`config.mk`:
```
export PLATFORM = ihp-sg13g2
export DESIGN_NAME = seg_chase_animator
export DESIGN_NICKNAME = d
export VERILOG_FILES = /design/src/rtl/seg_chase_pkg.sv /design/src/rtl/seg_step_timer.sv /design/src/rtl/seg_chase_animator.sv
export SDC_FILE = /design/constraint.sdc
export NUM_CORES = 1
export LEC_CHECK = 0
export ABC_AREA = 1
export BUFFER_PORTS_ARGS = -buffer_cell sg13g2_buf_2
export CAP_MARGIN = 20
export CORE_MARGIN = 30
export CORE_UTILIZATION = 35
export DETAILED_ROUTE_END_ITERATION = 10
export GPL_TIMING_DRIVEN = 0
export SETUP_SLACK_MARGIN = 0.05
export SLEW_MARGIN = 20
export SYNTH_ARGS = -nofsm -noshare
export SYNTH_HDL_FRONTEND = slang
export SYNTH_HIERARCHICAL = 1
export SYNTH_SLANG_ARGS = --single-unit
export TNS_END_PERCENT = 5
```
`constraint.sdc`:
```
create_clock -name CLK -period 1.26 [get_ports CLK]
set_clock_uncertainty 0.1 [all_clocks]
set_input_delay 0.252 -clock CLK [delete_from_list [all_inputs] [get_ports CLK]]
set_output_delay 0.252 -clock CLK [all_outputs]
set_load 0.05 [all_outputs]
```
`src/rtl/seg_chase_pkg.sv`:
```
// Shared constants and helpers for the segment chase animator.
// Segment masks are active-low over {a,b,c,d,e,f,g,dp}; seg[7] is segment a.
package seg_chase_pkg;

    localparam logic [7:0] SEG_A   = 8'h7F;
    localparam logic [7:0] SEG_B   = 8'hBF;
    localparam logic [7:0] SEG_C   = 8'hDF;
    localparam logic [7:0] SEG_D   = 8'hEF;
    localparam logic [7:0] SEG_E   = 8'hF7;
    localparam logic [7:0] SEG_F   = 8'hFB;
    localparam logic [7:0] SEG_G   = 8'hFD;
    localparam logic [7:0] SEG_OFF = 8'hFF;

    typedef enum logic {
        PATH_FIG8  = 1'b0,
        PATH_PERIM = 1'b1
    } path_t;

    // Number of positions on a path for a display of the given digit count.
    function automatic int path_len(input int digits, input path_t mode);
        return (mode == PATH_PERIM) ? (2 * digits + 4) : (4 * digits + 4);
    endfunction

endpackage

```
`src/rtl/seg_step_timer.sv`:
```
// Divides CLK down to one-cycle step strobes every STEP_CYCLES enabled cycles.
// The strobe is asserted during the cycle whose edge advances the animation.
module seg_step_timer #(
    parameter int STEP_CYCLES = 1
) (
    input  logic CLK,
    input  logic RST,
    input  logic en,
    output logic step
);

    localparam int CW = (STEP_CYCLES > 1) ? $clog2(STEP_CYCLES) : 1;
    localparam logic [CW-1:0] LAST = CW'(STEP_CYCLES - 1);

    logic [CW-1:0] cnt;

    // Step fires on the last count of an enabled period; en=0 also masks it.
    assign step = en && (cnt == LAST);

    // Count enabled cycles, rolling over at the step; disabled cycles hold.
    always_ff @(posedge CLK) begin
        if (RST) begin
            cnt <= '0;
        end else if (en) begin
            cnt <= (cnt == LAST) ? '0 : cnt + CW'(1);
        end
    end

endmodule

```
`src/rtl/seg_chase_animator.sv`:
```
// Steps a single lit segment around an N-digit multiplexed 7-segment display,
// either along a figure-eight or around the outer perimeter. The path mode is
// only taken up at a wrap so a lap is never cut short mid-path.
module seg_chase_animator
    import seg_chase_pkg::*;
#(
    parameter int DIGITS      = 4,
    parameter int STEP_CYCLES = 1
) (
    input  logic                              CLK,
    input  logic                              RST,
    input  logic                              en,
    input  logic                              dir,
    input  logic                              mode,
    output logic [7:0]                        seg,
    output logic [DIGITS-1:0]                 an,
    output logic [$clog2(4*DIGITS+4)-1:0]     pos,
    output logic                              wrap
);

    localparam int PW = $clog2(4 * DIGITS + 4);

    logic          step;
    path_t         mode_q;
    path_t         mode_in;
    logic [PW-1:0] last_cur;
    logic [PW-1:0] last_new;
    int            k;
    int            dig;

    seg_step_timer #(
        .STEP_CYCLES(STEP_CYCLES)
    ) u_timer (
        .CLK  (CLK),
        .RST  (RST),
        .en   (en),
        .step (step)
    );

    assign mode_in = path_t'(mode);

    // Last index of the path in use, and of the path requested for the next lap.
    assign last_cur = PW'(path_len(DIGITS, mode_q) - 1);
    assign last_new = PW'(path_len(DIGITS, mode_in) - 1);

    // Advance the position on each step; a wrap in either direction picks up the new mode.
    always_ff @(posedge CLK) begin
        if (RST) begin
            pos    <= '0;
            mode_q <= mode_in;
            wrap   <= 1'b0;
        end else begin
            wrap <= 1'b0;
            if (step) begin
                if (!dir) begin
                    if (pos == last_cur) begin
                        pos    <= '0;
                        mode_q <= mode_in;
                        wrap   <= 1'b1;
                    end else begin
                        pos <= pos + PW'(1);
                    end
                end else begin
                    if (pos == '0) begin
                        pos    <= last_new;
                        mode_q <= mode_in;
                        wrap   <= 1'b1;
                    end else begin
                        pos <= pos - PW'(1);
                    end
                end
            end
        end
    end

    // Map (pos, mode_q) to the lit segment and the digit that carries it.
    always_comb begin
        k   = int'(pos);
        seg = SEG_OFF;
        dig = 0;
        if (mode_q == PATH_FIG8) begin
            if (k < DIGITS) begin
                seg = SEG_A; dig = k;
            end else if (k == DIGITS) begin
                seg = SEG_B; dig = DIGITS - 1;
            end else if (k < 2 * DIGITS + 1) begin
                seg = SEG_G; dig = 2 * DIGITS - k;
            end else if (k == 2 * DIGITS + 1) begin
                seg = SEG_E; dig = 0;
            end else if (k < 3 * DIGITS + 2) begin
                seg = SEG_D; dig = k - (2 * DIGITS + 2);
            end else if (k == 3 * DIGITS + 2) begin
                seg = SEG_C; dig = DIGITS - 1;
            end else if (k < 4 * DIGITS + 3) begin
                seg = SEG_G; dig = 4 * DIGITS + 2 - k;
            end else begin
                seg = SEG_F; dig = 0;
            end
        end else begin
            if (k < DIGITS) begin
                seg = SEG_A; dig = k;
            end else if (k == DIGITS) begin
                seg = SEG_B; dig = DIGITS - 1;
            end else if (k == DIGITS + 1) begin
                seg = SEG_C; dig = DIGITS - 1;
            end else if (k < 2 * DIGITS + 2) begin
                seg = SEG_D; dig = 2 * DIGITS + 1 - k;
            end else if (k == 2 * DIGITS + 2) begin
                seg = SEG_E; dig = 0;
            end else begin
                seg = SEG_F; dig = 0;
            end
        end
        for (int i = 0; i < DIGITS; i++) begin
            an[i] = (i != dig);
        end
    end

endmodule

```
==> results.toml, run 1 <==
[pwr]
internal-power_mw = 0.576
switching_share_pct = 38.5
power.density_mw_per_mm2 = 429
p_switching_mw = 0.362
pwr-share-comb_pct = 53.3
p_total_mw = 0.938
p_leak_nw = 144
p_seq_share_pct = 36.3
p_clk_share_pct = 10.4
peakVddDrop_mv = 3.26

[cells_and_area]
antenna_cells = 0
syn2layout_area_growth_pct = 38.7
final_util_pct = 51.0
drive_gt1_share_pct = 35.6
nets = 200

[global_route]
overflow = 0
gr-usage-all-layers_pct = 3.44
antenna_found_initial = 0
grt_pass1_wl_um = 6240
grt_start_max_net_pins = 9
grt_pass1_vias = 1077

[sta]
rsz0062_at_grt = "yes"
finalCritPeriodShare_pct = 122
worstMarginPinSlew_ns = 0.206
final_max_slew_viol_count = 0
hold_viol = 0
worst_slack_ns = -0.279
min_period_ns = 1.54
setup_viol = 9
relSlewSlack_pct = 91.8
max_freq_mhz = 650
drv_fanout = 0

[critical_path]
cpPeakStageDelay_ns = 0.21
reg2regPathDepth = 11
rrSetupSlack_ns = 0
criticalPathCategory = "reg -> out"
crit_fanout = 8
crit_path_top_delay_cell = "dfrbpq_2"
crit_arrival_ns = 1.19
regToRegStartpoint = "pos[1]$_SDFFE_PP0P_"
path_buf_inv = 4
worst_ep_required_time_ns = 0.91
r2r_end = "mode_q$_DFFE_PP_"
startpoint_type = "flop"
crit_family = "simple AND/OR/NAND/NOR gates"
crit_path_end_kind = "primary output"
cp_cell_sequence = "buf_16 > buf_16 > nor2_2 > inv_1 > a21oi_1 > nor2_1 > nand2_1 > nor2b_2 > nor2b_2 > nand2_2 > buf_8"

[detailed_routing]
routed_via_density = 5.53
topRoutingLayerUsed = "Metal4"
wl_metal2_um = 2110
dr_total_vias = 1072
drt-initial-drc-count = 87
wire_per_inst_um = 21.0
drt_pre_antenna_iters = 4
dr_wl_metal3_um = 1860
drc_errors = 0
drt_wl_total_um = 4070
ant_nets = 0
wl_metal4_um = 95

[place]
place_ws_ns = -0.398
gp_congestion = 0.504
numPortBuffers = 20
dp_hpwl_um = 3170

[logic_synthesis]
mappedNetlistArea_mm2 = 0.00157
yosysTopAreaCell = "dfrbpq_1"
synth_area_leaders = "dfrbpq_1, nand2_1, a21oi_1"
synth-seq-cells = 7
synth_ff_type = "dfrbpq_1"
synth_cell_type_count = 24
yosysSeqAreaShare_pct = 21.8
yosysWarningCount = 4
synth_commonest_cells = "nand2_1, nor2_1, a21oi_1, nand3_1, inv_1"
synth.avg_cell_area_um2 = 10.8
yosysMostFrequentCell = "nand2_1"
synthCells = 146
synth_top_area_share_pct = 21.8

[min_path]
holdPathEnd = "wrap$_SDFF_PP0_"
min_from = "RST"
min_path_cells = 2
hp-class = "in -> reg"

[cts]
clock-sinks = 7
cts.clk_slew.worst_paths_ns = 0.04
cts_tree = "built"
clock_path_buffers = 2
cts_root_buf = "buf_2"
cts_max_level = 1
cts_buffers = 3
clk_latency_ns = 0.15

[floorplanning]
die_w_um = 127
n_tap_cell = 0
ioPinCount = 23
rows = 17
dieHeight_um = 127
coreArea_mm2 = 0.00429
dieArea_mm2 = 0.0161
start_util_pct = 36.7

[flow_run]
maxCapViolCount = 0

[outcome]
violations = "negative setup slack"
outcome = "finished with violations"
==> power groups by stage <==
stage / clock, mW / combinational (mW) / sequential [mW]
floorplan: 0 / 0.280 / 0.365
global placement: 0 / 0.394 / 0.346
detailed placement: 0 / 0.402 / 0.347
CTS: 0.101 / 0.475 / 0.341
global route: 0.109 / 0.537 / 0.343
finish: 0.0975 / 0.500 / 0.341
==> per-layer routing <==
layer / track usage, % / vias up
Metal1: - / 560
Metal5: 0 / -
Metal2: 8.46 / 488
Metal4: 0.0575 / 0
Metal3: 5.57 / 24
==> layout by cell type (no fill, tap or decap), types with 8 or more instances in the layout <==
cell type and count:
nor2_1 13, a21oi_1 14, inv_1 12, nand2_1 26
tiehi 8, nand3_1 13, nand2_2 12, buf_2 15
buf_4 11, o21ai_1 11, nor2_2 8, buf_1 12
==> worst max-delay path by stage <==
| stage | startpoint | endpoint | slack (ns) | depth (start not counted) |
|---|---|---|---|---|
| finish | pos[1]$_SDFFE_PP0P_ | an[3] | -0.28 | 11 |
| global route | pos[2]$_SDFFE_PP0P_ | an[3] | -0.35 | 9 |
| CTS | pos[1]$_SDFFE_PP0P_ | an[2] | -0.28 | 10 |
| detailed placement | pos[1]$_SDFFE_PP0P_ | an[2] | -0.40 | 10 |
| global placement | pos[1]$_SDFFE_PP0P_ | an[3] | -0.14 | 9 |
| floorplan | pos[1]$_SDFFE_PP0P_ | an[3] | -0.31 | 6 |
==> logic make-up after synthesis <==
group / synth area share, %
flip-flops: 21.8
other: 0.461
AND/OR/NAND/NOR: 46.2
XOR/XNOR: 3.69
buffers and inverters: 12.2
AO/OA/AOI/OAI: 15.7
==> per-stage QoR <==
stage | hold slack (ns) | cells | TNS (ns) | area, µm²
5_1_grt | 0.124 | 194 | -2.56 | 2180
4_1_cts | 0.122 | 189 | -1.73 | 2110
3_3_place_gp | 0.273 | 173 | -0.459 | 1830
6_report | 0.127 | 194 | -1.64 | 2180
3_5_place_dp | 0.285 | 177 | -2.42 | 1860
2_1_floorplan | 0.208 | 153 | -1.36 | 1650
==> flip-flops by register name, indices dropped and copies added, names as in the netlist <==
name    cells
mode_q      1
pos         5
wrap        1
==> worst register-to-register path, stage by stage (launching register included) <==
cell,delay (ns)
dfrbpq_2,0.21
buf_16,0.08
buf_16,0.07
nand2_2,0.07
buf_2,0.11
nor2_2,0.05
nand3_1,0.19
nand2_2,0.06
nand2_2,0.07
nand2_2,0.04
nand2_2,0.05
nand2_2,0.03
==> layout make-up <==
type	count	area, µm²
Fill cell	271	2100
Tie cell	8	58.1
Clock buffer	3	27.2
Inverter	16	96.2
Clock inverter	1	5.44
Sequential cell	7	352
Buffer	5	98.0
Multi-Input combinational cell	117	1080
Timing Repair Buffer	37	466
==> what timing repair did <==
item	in CTS	in global routing
endpoints found under the setup margin	16	16
hold endpoints to repair	0	0
hold buffers	0	0
resized for setup	28	9
setup buffers	8	5
pin swaps	7	8
No activity file was read; power rests on OpenSTA's default activity.
==> run 2, diff against run 1 <==
clock period = 1.8 ns   (was 1.26 ns; I/O delays follow)
==> run 2 against run 1 <==
  * The flow now finishes without violations
  * Final area decreased by 6.7%
  * Critical path depth decreased by 1
  * Routed wire length decreased by 3.6%
  * Cell count decreased by 4.1%
  * Largest cell class unchanged
  * Utilization decreased by 3.4 points
  * Count of clock-buffer cells in the layout unchanged
  * Setup slack improved by 0.42 ns
  * Largest power group unchanged
  * Die area unchanged
  * Worst hold slack improved by 0.11 ns
  * Highest routed layer unchanged
  * Global-route usage decreased by 0.22 points
  * Flip-flop and latch count unchanged
==> results.toml, run 2 (synthesis gave the netlist of run 1 again) <==
[outcome]
outcome = "completed"

[place]
placed_cells = 177
dp_hpwl_um = 3140
numPortBuffers = 20
placed_cell_area_mm2 = 0.00185
gp_congestion = 0.503

[critical_path]
worst_ep_required_time_ns = 1.34
crit_arrival_ns = 1.20
criticalPathCategory = "reg -> out"
crit_path_end_kind = "primary output"
crit_fanout = 4
startpoint_type = "flop"

[detailed_routing]
dr_total_vias = 1034
wire_per_inst_um = 21.1
dr_wl_metal3_um = 1810
drt_wl_total_um = 3920
wl_metal2_um = 1910
drt_pre_antenna_iters = 4
routed_via_density = 5.56
wl_metal4_um = 202
ant_nets = 0
drc_errors = 0
topRoutingLayerUsed = "Metal4"
drt-initial-drc-count = 95

[cts]
clock-sinks = 7
cts_root_buf = "buf_2"
cts_max_level = 1
cts.clk_slew.worst_paths_ns = 0.05
clock_path_buffers = 2
ctsHoldBuffers = 0
clk_latency_ns = 0.15
cts_tree = "built"
cts_buffers = 3

[global_route]
grt_start_max_net_pins = 9
grt_pass1_vias = 1023
gr-usage-all-layers_pct = 3.22
grt_pass1_wl_um = 5890
overflow = 0
antenna_found_initial = 0

[pwr]
p_leak_nw = 148
peakVddDrop_mv = 4.31
power.density_mw_per_mm2 = 308

[cells_and_area]
drive_gt1_share_pct = 34.4
largest_register_ffs = 5
final_cell_mix = "nand2_1, buf_2, nor2_1, a21oi_1, nand3_1"
syn2layout_area_growth_pct = 29.4
antenna_cells = 0
layout_commonest_cell = "nand2_1"
fin_cells = 186
nets = 192
max_flop_register = "pos"
final_area_mm2 = 0.00204
largestRegisters = "pos: 5 flops, mode_q: 1 flops, wrap: 1 flops"

[sta]
hold_slack_ns = 0.241
setup_viol = 0
finalCritPeriodShare_pct = 92.1
tns_ns = 0
worstMarginPinSlew_ns = 0.212
drv_fanout = 0
relSlewSlack_pct = 91.5
min_period_ns = 1.66
max_freq_mhz = 603
rsz0062_at_grt = "yes"
final_max_slew_viol_count = 0
hold_viol = 0

[floorplanning]
dieHeight_um = 127
coreArea_mm2 = 0.00429
ioPinCount = 23
start_util_pct = 36.7
n_tap_cell = 0
dieArea_mm2 = 0.0161
rows = 17
die_w_um = 127

[min_path]
hp-class = "in -> reg"

[flow_run]
maxCapViolCount = 0
run 2: path summary, 6_finish.rpt:
path / startpoint / endpoint / slack (ns) / cells after the start
worst min-delay path: RST / wrap$_SDFF_PP0_ / 0.24 / 2
worst max-delay path: pos[2]$_SDFFE_PP0P_ / an[0] / 0.14 / 10
worst max register to register: pos[1]$_SDFFE_PP0P_ / mode_q$_DFFE_PP_ / 0.52 / 11
worst min register to register: pos[3]$_SDFFE_PP0P_ / pos[3]$_SDFFE_PP0P_ / 0.29 / 2
run 2: per-layer routing:
layer | track usage, % | vias to the layer above
Metal5 | 0 | -
Metal3 | 5.35 | 29
Metal1 | - | 546
Metal2 | 7.79 | 459
Metal4 | 0 | 0
run 2: layout make-up:
class | instances | area [µm²]
repair buffers | 29 | 330
fillers | 289 | 2250
flip-flops and latches | 7 | 352
inverters | 16 | 96.2
multi-input cells | 117 | 1070
clock buffers | 3 | 27.2
tie cells | 8 | 58.1
plain buffers | 5 | 98.0
clock inverters | 1 | 5.44
run 2: repair_timing:
action,in CTS,in global routing
gates cloned,0,0
endpoints found under the setup margin,4,4
setup buffers,2,3
pin swaps,1,3
gates resized for setup,11,15
run 2: per-stage QoR:
step	power (mW)	util (%)	setup slack [ns]
final	0.628	47.5	0.143
after global routing	0.664	47.5	0.0391
after CTS	0.609	45.2	0.0365
after detailed placement	0.521	43.1	0.0204
after global placement	0.514	42.4	0.297
after floorplan	0.448	-	0.0604
run 2: power breakdown:
part / total (mW) / switching, mW / internal [mW]
logic: 0.321 / 0.199 / 0.121
clock network: 0.0696 / 0.0350 / 0.0345
registers: 0.238 / 0.0117 / 0.226
total: 0.628 / 0.246 / 0.382
run 2: worst max-delay path, stage by stage, from the launching register on:
cell      delay (ns)
dfrbpq_2        0.21
buf_2           0.10
nor2_2          0.11
nor2_1          0.08
nor2_2          0.09
nand2_1         0.07
nand2_1         0.05
nand2_1         0.07
nor2b_2         0.11
nand2_1         0.04
buf_4           0.12
==> run 3, diff against run 2 <==
BUFFER_PORTS_ARGS = -buffer_cell sg13g2_buf_4   (was -buffer_cell sg13g2_buf_2)
CORE_AREA = 30 30 93 96   (was unset)
CORE_MARGIN = unset   (was 30)
CORE_UTILIZATION = unset   (was 35)
DIE_AREA = 0 0 123 126   (was unset)
==> run 3 against run 2 <==
  * Register-to-register slack gained 0.03 ns
  * Setup slack lost 0.024 ns
  * Count of clock-buffer cells in the layout is the same
  * Sequential share of layout area shrank 0.76 points
  * Critical path depth grew 1
  * Sequential power is essentially flat
  * Worst hold slack gained 0.0029 ns
  * Die area shrank 4.0%
  * Cell count grew 1.1%
  * Flip-flop and latch count is the same
  * Final area grew 4.6%
  * Non-clock buffer count grew 2
  * Highest routed layer unchanged
==> results.toml, run 3 (synthesis gave the netlist of run 1 again) <==
[outcome]
outcome = "completed"

[cts]
clock-sinks = 7
cts.clk_slew.worst_paths_ns = 0.05
cts_buffers = 3
cts_tree = "built"
cts_root_buf = "buf_2"
cts_max_level = 1
clock_path_buffers = 2
clk_latency_ns = 0.15

[cells_and_area]
max_flop_register = "pos"
final_util_pct = 53.2
syn2layout_area_growth_pct = 35.4
layout_commonest_cell = "nand2_1"
antenna_cells = 0
largestRegisters = "pos: 5 flops, mode_q: 1 flops, wrap: 1 flops"
drive_gt1_share_pct = 33.0
nets = 194
regArea_um2 = 352
fin_cells = 188
largest_register_ffs = 5
multiInputGateArea_mm2 = 0.00107
final_cell_mix = "nand2_1, buf_4, a21oi_1, nor2_1"
nFillCells = 248

[global_route]
grt_pass1_wl_um = 6210
gr-usage-all-layers_pct = 3.45
overflow = 0
antenna_found_initial = 0
grt_start_max_net_pins = 9
grt_pass1_vias = 1005

[detailed_routing]
drt-initial-drc-count = 65
drc_errors = 0
dr_wl_metal3_um = 1650
wl_metal4_um = 137
drt_wl_total_um = 4000
drt_pre_antenna_iters = 4
ant_nets = 0
wl_metal2_um = 2210
routed_via_density = 5.51
dr_total_vias = 1035
wire_per_inst_um = 21.3

[critical_path]
criticalPathCategory = "reg -> out"
worst_ep_required_time_ns = 1.34
startpoint_type = "flop"
crit_fanout = 8
crit_arrival_ns = 1.22
crit_path_end_kind = "primary output"

[min_path]
hp-class = "in -> reg"

[sta]
finalCritPeriodShare_pct = 93.4
drv_fanout = 0
setup_viol = 0
hold_viol = 0
tns_ns = 0
hold_slack_ns = 0.244
max_freq_mhz = 595
rsz0062_at_grt = "yes"
min_period_ns = 1.68
worstMarginPinSlew_ns = 0.192
final_max_slew_viol_count = 0
relSlewSlack_pct = 92.3

[floorplanning]
coreArea_mm2 = 0.00401
dieHeight_um = 126
start_util_pct = 39.3
rows = 17
ioPinCount = 23
die_w_um = 123
n_tap_cell = 0
dieArea_mm2 = 0.0155

[place]
gp_congestion = 0.499
placed_cells = 177
numPortBuffers = 20
dp_hpwl_um = 3190

[pwr]
peakVddDrop_mv = 2.59
power.density_mw_per_mm2 = 304
p_leak_nw = 130

[flow_run]
maxCapViolCount = 0
==> run 3: timing repair <==
action	4_1_cts	5_1_grt
pin swaps	1	3
hold buffers	0	0
endpoints found under the setup margin	5	5
gates resized for setup	5	15
setup buffers	2	5
==> run 3: metal layers <==
metal | up-vias | track usage (%) | part of all wire [%]
Metal5 | - | 0 | 0
Metal4 | 0 | 0 | 3.4
Metal3 | 28 | 4.95 | 41
Metal2 | 461 | 9.41 | 55
Metal1 | 546 | - | -
==> run 3: path summary, 6_finish.rpt <==
check,from,to,slack (ns),depth (start not counted)
max reg2reg,pos[1]$_SDFFE_PP0P_,mode_q$_DFFE_PP_,0.55,11
max,pos[4]$_SDFFE_PP0P_,an[0],0.12,11
min reg2reg,pos[3]$_SDFFE_PP0P_,pos[3]$_SDFFE_PP0P_,0.29,2
min,RST,wrap$_SDFF_PP0_,0.24,2
==> run 3: report_power, final <==
| part | switching [mW] | total [mW] | internal, mW |
|---|---|---|---|
| logic | 0.202 | 0.338 | 0.136 |
| clock network | 0.0369 | 0.0716 | 0.0346 |
| registers | 0.0118 | 0.238 | 0.226 |
| total | 0.251 | 0.648 | 0.397 |
==> run 3: critical path, cell delays in order, from the launching register on <==
cell,delay (ns)
dfrbpq_2,0.21
buf_4,0.08
buf_4,0.10
nor2_1,0.07
nor2b_2,0.13
nor2b_1,0.05
nor2b_1,0.08
nand2_1,0.09
nand2_1,0.06
nor2b_2,0.04
nand2_1,0.04
buf_4,0.13
==> run 3: area by class of cell <==
class                      instances  share of cell area, %
timing repair buffer              31                   20.3
clock inverter                     1                  0.255
buffer                             5                   4.60
clock buffer                       3                   1.28
sequential                         7                   16.5
tie                                8                   2.72
inverter                          16                   4.43
multi-input combinational        117                   50.0
==> run 3: per-stage QoR <==
stage	area, µm²	power (mW)	setup slack, ns
after floorplan	1640	0.448	0.0604
after global placement	1930	0.537	0.295
after detailed placement	1960	0.543	0.0926
after CTS	2020	0.619	0.0193
after global routing	2130	0.683	0.0325
final	2130	0.648	0.119
